## config.mk

```make
export PLATFORM = ihp-sg13g2
export DESIGN_NAME = a_ctrls_poll_flat
export DESIGN_NICKNAME = d
export VERILOG_FILES = /design/src/rtl/a_ctrls_poll_if.sv /design/src/rtl/a_ctrls_poll.sv /design/src/flat_wrapper.sv
export SDC_FILE = /design/constraint.sdc
export NUM_CORES = 1
export LEC_CHECK = 0
export BUFFER_PORTS_ARGS = -buffer_cell sg13g2_buf_2
export CAP_MARGIN = 10
export CORE_MARGIN = 24
export CORE_UTILIZATION = 50
export CTS_BUF_LIST = sg13g2_buf_16
export DETAILED_ROUTE_END_ITERATION = 6
export PLACE_DENSITY = 0.77
export SYNTH_ARGS = -nofsm -noshare
export SYNTH_HDL_FRONTEND = slang
export SYNTH_SLANG_ARGS = --single-unit
```

## constraint.sdc

```tcl
create_clock -name i_clk -period 3.8 [get_ports i_clk]
set_input_delay 0 -clock i_clk [delete_from_list [all_inputs] [get_ports i_clk]]
set_output_delay 0 -clock i_clk [all_outputs]
set_load 0.02 [all_outputs]
```

## src/rtl/a_ctrls_poll_if.sv

```systemverilog
// Poll-side link bundle: UART TX byte handshake plus the frame decoder's done pulse and values.
interface a_ctrls_poll_if;
    logic [7:0]      tx_data;
    logic            tx_valid;
    logic            tx_ready;
    logic            frame_done;
    logic [0:6][7:0] values_in;

    modport master (
        output tx_data,
        output tx_valid,
        input  tx_ready,
        input  frame_done,
        input  values_in
    );

    modport slave (
        input  tx_data,
        input  tx_valid,
        output tx_ready,
        output frame_done,
        output values_in
    );
endinterface

```

## src/rtl/a_ctrls_poll.sv

```systemverilog
// Analog-controls poller: sends "R\r" per tick, waits for a frame with timeout/retry, latches values.
// Optional macro A_CTRLS_POLL_CHANGE_EN adds the per-byte o_changed flags.
module a_ctrls_poll #(
    parameter int unsigned POLL_DIV    = 500000,
    parameter int unsigned TIMEOUT_CYC = 250000,
    parameter int unsigned MAX_RETRY   = 3
) (
    input  logic            i_clk,
    input  logic            i_reset,
    input  logic            i_enable,
    a_ctrls_poll_if.master  if_link,
    output logic [0:6][7:0] o_values_out,
    output logic            o_values_valid,
    output logic            o_link_ok,
`ifdef A_CTRLS_POLL_CHANGE_EN
    output logic [6:0]      o_changed,
`endif
    output logic [7:0]      o_err_cnt
);
    localparam int unsigned TickW = $clog2(POLL_DIV);
    localparam int unsigned TimeW = (TIMEOUT_CYC > 2) ? $clog2(TIMEOUT_CYC) : 1;

    typedef enum logic [2:0] {StIdle, StSend0, StSend1, StWait, StLatch, StFail} state_e;

    state_e          r_state;
    logic [TickW-1:0] r_tick_cnt;
    logic [TimeW-1:0] r_to_cnt;
    logic [3:0]      r_retry;
    logic [7:0]      r_tx_data;
    logic            r_tx_valid;
    logic [0:6][7:0] r_values_out;
    logic            r_values_valid;
    logic            r_link_ok;
    logic [7:0]      r_err_cnt;
`ifdef A_CTRLS_POLL_CHANGE_EN
    logic [6:0]      r_changed;
`endif

    logic            w_tick;
    logic            w_xfer;
    logic            w_timeout;
    logic [3:0]      w_retry_inc;

    assign w_tick      = i_enable && (r_tick_cnt == TickW'(POLL_DIV - 1));
    assign w_xfer      = r_tx_valid && if_link.tx_ready;
    assign w_timeout   = (r_to_cnt == TimeW'(TIMEOUT_CYC - 1));
    assign w_retry_inc = r_retry + 4'd1;

    always_ff @(posedge i_clk) begin
        if (i_reset || !i_enable || w_tick) begin
            r_tick_cnt <= '0;
        end else begin
            r_tick_cnt <= r_tick_cnt + TickW'(1);
        end
    end

    always_ff @(posedge i_clk) begin
        if (i_reset) begin
            r_state        <= StIdle;
            r_to_cnt       <= '0;
            r_retry        <= '0;
            r_tx_data      <= 8'h00;
            r_tx_valid     <= 1'b0;
            r_values_out   <= '0;
            r_values_valid <= 1'b0;
            r_link_ok      <= 1'b0;
            r_err_cnt      <= 8'h00;
`ifdef A_CTRLS_POLL_CHANGE_EN
            r_changed      <= '0;
`endif
        end else begin
            r_values_valid <= 1'b0;
            case (r_state)
                StIdle: begin
                    if (w_tick) begin
                        r_state    <= StSend0;
                        r_tx_data  <= 8'h52;
                        r_tx_valid <= 1'b1;
                    end
                end
                StSend0: begin
                    if (w_xfer) begin
                        r_state   <= StSend1;
                        r_tx_data <= 8'h0D;
                    end
                end
                StSend1: begin
                    // A request is never cut short; an enable drop only skips the wait.
                    if (w_xfer) begin
                        r_tx_valid <= 1'b0;
                        r_to_cnt   <= '0;
                        if (i_enable) begin
                            r_state <= StWait;
                        end else begin
                            r_state <= StIdle;
                            r_retry <= '0;
                        end
                    end
                end
                StWait: begin
                    if (if_link.frame_done) begin
                        r_state <= StLatch;
                    end else if (w_timeout) begin
                        r_retry <= w_retry_inc;
                        if (w_retry_inc < 4'(MAX_RETRY)) begin
                            r_state    <= StSend0;
                            r_tx_data  <= 8'h52;
                            r_tx_valid <= 1'b1;
                        end else begin
                            r_state <= StFail;
                        end
                    end else if (!i_enable) begin
                        r_state <= StIdle;
                        r_retry <= '0;
                    end else begin
                        r_to_cnt <= r_to_cnt + TimeW'(1);
                    end
                end
                StLatch: begin
`ifdef A_CTRLS_POLL_CHANGE_EN
                    for (int i = 0; i < 7; i++) begin
                        r_changed[i] <= (if_link.values_in[i] != r_values_out[i]);
                    end
`endif
                    r_values_out   <= if_link.values_in;
                    r_values_valid <= 1'b1;
                    r_link_ok      <= 1'b1;
                    r_retry        <= '0;
                    r_state        <= StIdle;
                end
                StFail: begin
                    r_link_ok <= 1'b0;
                    if (r_err_cnt != 8'hFF) begin
                        r_err_cnt <= r_err_cnt + 8'd1;
                    end
                    r_retry <= '0;
                    r_state <= StIdle;
                end
                default: r_state <= StIdle;
            endcase
        end
    end

    assign if_link.tx_data  = r_tx_data;
    assign if_link.tx_valid = r_tx_valid;
    assign o_values_out     = r_values_out;
    assign o_values_valid   = r_values_valid;
    assign o_link_ok        = r_link_ok;
    assign o_err_cnt        = r_err_cnt;
`ifdef A_CTRLS_POLL_CHANGE_EN
    assign o_changed        = r_changed;
`endif
endmodule
```

## src/flat_wrapper.sv

```systemverilog
// flat-port wrapper written by rule: the top's interface ports become plain ports
module a_ctrls_poll_flat 
#(
    parameter int unsigned POLL_DIV    = 500000,
    parameter int unsigned TIMEOUT_CYC = 250000,
    parameter int unsigned MAX_RETRY   = 3
)
  (i_clk, i_reset, i_enable, o_values_out, o_values_valid, o_link_ok, o_err_cnt, if_link_tx_data, if_link_tx_valid, if_link_tx_ready, if_link_frame_done, if_link_values_in);
  a_ctrls_poll_if if_link_i ();
  input  logic i_clk;
  input  logic i_reset;
  input  logic i_enable;
  output logic [0:6][7:0] o_values_out;
  output logic o_values_valid;
  output logic o_link_ok;
  output logic [7:0] o_err_cnt;
  output wire logic [$bits(if_link_i.tx_data)-1:0] if_link_tx_data;
  output wire logic [$bits(if_link_i.tx_valid)-1:0] if_link_tx_valid;
  input wire logic [$bits(if_link_i.tx_ready)-1:0] if_link_tx_ready;
  input wire logic [$bits(if_link_i.frame_done)-1:0] if_link_frame_done;
  input wire logic [$bits(if_link_i.values_in)-1:0] if_link_values_in;
  assign if_link_tx_data = if_link_i.tx_data;
  assign if_link_tx_valid = if_link_i.tx_valid;
  assign if_link_i.tx_ready = if_link_tx_ready;
  assign if_link_i.frame_done = if_link_frame_done;
  assign if_link_i.values_in = if_link_values_in;
  a_ctrls_poll #(.POLL_DIV(POLL_DIV), .TIMEOUT_CYC(TIMEOUT_CYC), .MAX_RETRY(MAX_RETRY)) u_core (.i_clk(i_clk), .i_reset(i_reset), .i_enable(i_enable), .if_link(if_link_i), .o_values_out(o_values_out), .o_values_valid(o_values_valid), .o_link_ok(o_link_ok), .o_err_cnt(o_err_cnt));
endmodule
```

==> results of run 1 <==
[sequential cells by signal, summed over array words and instances (netlist names)]
name	count
u_core.o_values_out	56
u_core.r_tick_cnt	19
u_core.r_to_cnt	18
u_core.o_err_cnt	8
u_core.r_retry	4
u_core.r_state	3
u_core.if_link.tx_data	2
u_core.if_link.tx_valid	1
u_core.o_link_ok	1
u_core.o_values_valid	1
[worst max-delay path: cells and delay by family (launching register included)]
kind	cells	cell delay [ns]
buf+inv	4	0.75
simple gates	3	0.53
flops	1	0.17
compound gates	1	0.11
[layer usage]
metal,global-route usage,vias up,share of wire
Metal3,0.1569,288,0.42
Metal2,0.2776,2822,0.51
Metal4,0.01175,8,0.067
Metal1,-,2762,-
Metal5,0,-,0.00094
[path summary, 6_finish.rpt]
| path | to | slack [ns] | cells after the start |
|---|---|---|---|
| worst min register to register | u_core.o_values_out[35] | 0.30 | 2 |
| worst max-delay path | u_core.o_values_out[14] | 2.09 | 8 |
| worst max register to register | u_core.o_values_out[14] | 2.09 | 8 |
| worst min-delay path | u_core.r_tick_cnt[3] | 0.03 | 3 |
[kinds of logic after synthesis]
logic type | synth area share
compound gates | 0.08327
flops | 0.5383
xor+xnor | 0.03811
buf+inv | 0.05487
mux | 0.02646
other cells | 0.001411
simple gates | 0.2576
[cell type report]
cell class | count | area (um^2)
Clock buffer | 49 | 2223
Clock inverter | 15 | 81.65
Fill cell | 666 | 4638
Inverter | 15 | 81.65
Multi-Input combinational cell | 443 | 4169
Sequential cell | 113 | 5536
Tie cell | 115 | 834.6
Timing Repair Buffer | 232 | 2442
[cells in the final DEF (no fill, tap or decap), types with 17 or more instances in the layout]
| cell type | count |
|---|---|
| buf_1 | 42 |
| dlygate4sd3_1 | 57 |
| nand3_1 | 17 |
| a21oi_1 | 67 |
| nand2_1 | 130 |
| dfrbpq_1 | 113 |
| inv_1 | 30 |
| buf_2 | 133 |
| nor2_1 | 59 |
| tiehi | 113 |
| nor3_1 | 25 |
| buf_16 | 49 |
[stage by stage]
step | hold WS [ns] | total power, mW | setup WS [ns] | area (um^2)
2_1_floorplan | 0.09716 | 1.653 | 2.583 | 11100
3_3_place_gp | 0.1705 | 1.679 | 2.371 | 12130
3_5_place_dp | 0.1769 | 1.680 | 2.271 | 12130
4_1_cts | 0.01299 | 4.187 | 2.229 | 15370
5_1_grt | 0.04045 | 4.314 | 1.960 | 15370
6_report | 0.02728 | 4.236 | 2.091 | 15370
[Yosys cell counts (3+ instances only)]
| library cell | number | area share |
|---|---|---|
| a21o_1 | 6 | 0.0074 |
| a21oi_1 | 67 | 0.059 |
| a221oi_1 | 5 | 0.0071 |
| and2_1 | 15 | 0.013 |
| and4_1 | 4 | 0.0056 |
| buf_1 | 30 | 0.021 |
| buf_2 | 15 | 0.013 |
| buf_4 | 4 | 0.0056 |
| buf_8 | 3 | 0.0069 |
| dfrbpq_1 | 113 | 0.54 |
| inv_1 | 15 | 0.0079 |
| mux2_1 | 15 | 0.026 |
| nand2_1 | 130 | 0.092 |
| nand2b_1 | 10 | 0.0088 |
| nand3_1 | 17 | 0.015 |
| nand3b_1 | 4 | 0.0049 |
| nand4_1 | 15 | 0.016 |
| nor2_1 | 59 | 0.042 |
| nor2b_1 | 7 | 0.0062 |
| nor3_1 | 25 | 0.022 |
| nor4_1 | 13 | 0.014 |
| o21ai_1 | 7 | 0.0062 |
| or3_1 | 4 | 0.0049 |
| or4_1 | 3 | 0.0042 |
| xnor2_1 | 15 | 0.021 |
| xor2_1 | 12 | 0.017 |
[power by group through the flow]
stage | registers, mW | clock network (mW) | logic, mW
detailed placement | 1.63 | 0 | 0.0532
floorplan | 1.63 | 0 | 0.0263
global placement | 1.63 | 0 | 0.0526
finish | 1.62 | 2.52 | 0.100
CTS | 1.62 | 2.48 | 0.0915
global route | 1.62 | 2.59 | 0.108
==> reports/metrics.yaml, run 1 <==
crit_path_frequent_cell: "buf_1"
period_share: 0.4498
startpoint: "u_core.r_state[2]"
initial_utilization: 0.5141
cts_tree: "built"
gp_congestion: 0.6197
postRouteAntennaNets: 0
ir_drop_v: 0.004708
ys_seq_area_frac: 0.5383
grt_pass1_vias: 5918
grt_pass1_wl_um: 44040
required_ns: 3.94
min_from: "i_enable"
antenna_found_initial: 0
die_y_um: 191.4
period_minus_slack_ns: 1.709
p_sw_uw: 692.8
rsz0062_at_grt: "false"
die_x_um: 191.4
antenna_cells: 0
ys_seq_elements: 113
crit_chain: "buf_1, nand2b_1, nor2_1, buf_1, buf_1, buf_1, nand2_1, a21oi_1"
leakage_nw: 451.8
synthCells: 625
slowest_delay_ns: 0.25
cts_resized: 0
power_frac_comb: 0.024
worstSetupStartpointType: "flop"
core-area_um2: 20010
synth_cell_types: 34
postCtsSetupBuffers: 0
yosys_most_used_dff: "dfrbpq_1"
vias_per_cell: 5.988
area_growth_pct: 49.44
clkPwrFrac: 0.595
layout.nets: 1030
finalSetupViolations: 0
final_cells: 982
setup-tns-final_ns: 0
row_count: 37
nWellTaps: 0
wl_per_cell_um: 30.45
arrival_ns: 1.85
violations: "fanout limit"
cts_made_buffers: 49
dieArea_um2: 36640
drive_above_1_share: 0.1894
htree_levels: 5
cell_internal_pwr_mw: 3.543
min-delay-path-class: "in2reg"
syn_avg_cell_area_um2: 16.45
cts.sinks: 113
slew_violations: 0
crit_fanout: 8
outcome: "complete, but fails checks"
cpMaxStageDelayCell: "nor2_1"
swShare: 0.1635
track_usage: 0.1078
relSlewSlack: 0.8705
worst_slew_pin_slew_ns: 0.3248
cts_buffer_depth: 3
wl_metal2_um: 15260
clock-root-buffer: "buf_16"
finClkSkew_ns: 0.009377
grt_max_degree: 17
yosysWarnings: 1
fmax_mhz: 585.0
portBuffers: 133
p_seq_frac: 0.381
drt_iter0_drc: 445
netlist_area_um2: 10280
post-route-drc-count: 0
path_clk_slew_ns: 0.02
dp_hpwl_um: 17070
vias: 5880
reg2reg_from: "u_core.r_state[2]"
drv_fanout: 1
final_util: 0.7682
wirelength_um: 29900
wl_metal3_um: 12610
placed_cells: 861
ctsHoldBuffers: 57
firstDrtPassIters: 5
p_per_area_nw_per_um2: 275.7
end_kind: "flop"
insertion_delay_ns: 0.29
io_pins: 136
routed-wl-metal4_um: 2008
hold_viol: 0
maxCapViolCount: 0
grt_overflow_total: 0
crit_type: "reg2reg"
(Power assumes the default switching activity.)
==> run 2: changes to the inputs <==
PLACE_DENSITY = 0.8   (was 0.77)
clock period = 1.56 ns   (was 3.8 ns; I/O delays follow)
==> run 2 against run 1 <==
The run still ends with fanout limit unresolved. Utilization is 0.60 points higher. Combinational power grew to 2.6 times the previous value. Total power is 140% higher. First-iteration DRC count is 70% higher.
==> reports/metrics.yaml, run 2 (synthesis results as in run 1) <==
grt_overflow_total: 0  # unchanged
crit_buf_inv: 3  # -1
wirelength_um: 32470  # +8.6%
leakage_nw: 452.8  # +0.22%
fin_ws_ns: 0.1193  # -1.971 ns
antenna_cells: 0  # unchanged
grt_use_metal2: 0.3039  # +0.02631
grt_busiest_layer: "Metal2"
worst_slew_pin_slew_ns: 0.3460  # +0.02124 ns
crit_fanout: 8  # unchanged
drive_above_1_share: 0.1953  # +0.005935
outcome: "complete, but fails checks"
wl_per_cell_um: 32.87  # +7.9%
rsz0062_at_grt: "false"
die_x_um: 191.4  # unchanged
min-delay-path-class: "in2reg"
clkPwrFrac: 0.595  # about the same
p_seq_frac: 0.380  # about the same
drv_fanout: 1  # unchanged
vias_per_cell: 6.415  # +7.1%
crit_chain: "buf_1, nand2b_1, nor2_1, buf_8, buf_1, nand2_1, a21oi_1"
track_usage: 0.1179  # +0.01011
slew_violations: 0  # unchanged
postCtsSetupBuffers: 0  # unchanged
slowest_delay_ns: 0.31  # +0.06 ns
end_kind: "flop"
portBuffers: 133  # unchanged
row_count: 37  # unchanged
nWellTaps: 0  # unchanged
min_path_cells: 3  # unchanged
power_frac_comb: 0.025  # about the same
crit_path_frequent_cell: "buf_1"
io_pins: 136  # unchanged
die_y_um: 191.4  # unchanged
use_metal3: 0.1686  # +0.01176
finClkSkew_ns: 0.009233  # -0.0001448 ns
firstDrtPassIters: 5  # unchanged
p_per_area_nw_per_um2: 668.3  # +140%
path_clk_slew_ns: 0.02  # about the same
clock-root-buffer: "buf_16"
cts_tree: "built"
insertion_delay_ns: 0.29  # about the same
period_minus_slack_ns: 1.441  # -0.2687 ns
initial_utilization: 0.5141  # unchanged
ir_drop_v: 0.01124  # +140%
largest_register_ffs: 56  # unchanged
worstSetupStartpointType: "flop"
htree_levels: 5  # unchanged
hold_viol: 0  # unchanged
grt_pass1_vias: 6161  # +4.1%
dp_hpwl_um: 17190  # +0.68%
violations: "fanout limit"
fmax_mhz: 694.1  # +19%
postRouteAntennaNets: 0  # unchanged
cts_resized: 0  # unchanged
cts.sinks: 113  # unchanged
cpMaxStageDelayCell: "nor2_1"
maxCapViolCount: 0  # unchanged
vias: 6338  # +7.8%
antenna_found_initial: 0  # unchanged
crit_family: "simple AND/OR/NAND/NOR gates"
cts_made_buffers: 49  # unchanged
period_share: 0.9235  # +0.4737
place_ws_ns: 0.1870  # -2.084 ns
setup-tns-final_ns: 0  # unchanged
cell_internal_pwr_mw: 8.633  # +140%
gr-usage-metal4: 0.01640  # +0.004649
fillCellCount: 635  # -4.7%
cp.depth: 7  # -1
area_growth_pct: 50.60
finalSetupViolations: 0  # unchanged
p_sw_mw: 1.717  # +150%
cts_buffer_depth: 3  # unchanged
arrival_ns: 1.59  # -0.26 ns
post-route-drc-count: 0  # unchanged
final_cell_mix: "buf_2 (135), nand2_1 (130), dfrbpq_1 (113), tiehi (113), a21oi_1 (67)"
core-area_um2: 20010  # unchanged
crit_type: "reg2reg"
final_cells: 988  # +0.61%
grt_max_degree: 17  # unchanged
final_common_cell: "buf_2"
rr_worst_depth: 7  # -1
placed_cells: 867  # +0.70%
relSlewSlack: 0.8620  # -0.008470
swShare: 0.1659  # +0.002356
required_ns: 1.71  # -2.23 ns
grt_pass1_wl_um: 48150  # +9.3%
dieArea_um2: 36640  # unchanged
layout.nets: 1036  # +0.58%
drt_iter0_drc: 757  # +70%
gp_congestion: 0.6235  # +0.61%
## run 2: cell count changes in the layout (fill, tap and decap cells not counted)
cell and change:
buf_2 +2, buf_1 -1, buf_4 +1, buf_8 +4
## run 2: layout make-up
type / count / area (um^2) / share of cell area
sequential: 113 / 5536 / 0.3574
tie: 115 / 834.6 / 0.05389
clock buffer: 49 / 2223 / 0.1435
clock inverter: 15 / 81.65 / 0.005272
inverter: 15 / 81.65 / 0.005272
timing repair buffer: 238 / 2562 / 0.1654
multi-input combinational: 443 / 4169 / 0.2692
## run 2: path summary, 6_finish.rpt
path,from,endpoint,slack (ns)
worst max register to register,u_core.r_state[2],u_core.o_values_out[19],0.12
worst min-delay path,i_enable,u_core.r_tick_cnt[3],0.06
worst min register to register,u_core.o_values_out[9],u_core.o_values_out[9],0.30
worst max-delay path,u_core.r_state[2],u_core.o_values_out[19],0.12
## run 2: power by group through the flow
stage / clock [mW] / sequential [mW] / combinational, mW
after global placement: 0 / 3.96 / 0.132
after detailed placement: 0 / 3.96 / 0.134
after global routing: 6.32 / 3.93 / 0.274
after CTS: 6.09 / 3.94 / 0.227
after floorplan: 0 / 3.96 / 0.0639
final: 6.16 / 3.94 / 0.258
## run 2: stage by stage
stage                       util  hold WS (ns)  total power [mW]  instance area, um^2
final                     0.7742       0.05733             10.35                15490
after global routing      0.7742       0.05281             10.52                15490
after CTS                 0.7742       0.01335             10.25                15490
after detailed placement  0.6125        0.1750             4.095                12250
after global placement    0.6125        0.1717             4.093                12250
after floorplan                -       0.09716             4.025                11100
## run 2: timing repair
action	in CTS	in global routing
setup endpoints to repair	0	0
endpoints found under the hold margin	57	0
hold buffers	57	0
## run 2: metal layers
layer	up-vias	part of all wire	wire [um]
Metal1	2783	-	-
Metal2	3063	0.47	15360
Metal3	482	0.42	13510
Metal4	10	0.11	3560
Metal5	-	0.0015	48
## run 2: worst reg2reg max path, delay by kind of cell (launching register included)
kind / cells / stage delay [ns]
flops: 1 / 0.21
compound gates: 1 / 0.11
buf+inv: 3 / 0.43
simple gates: 3 / 0.56
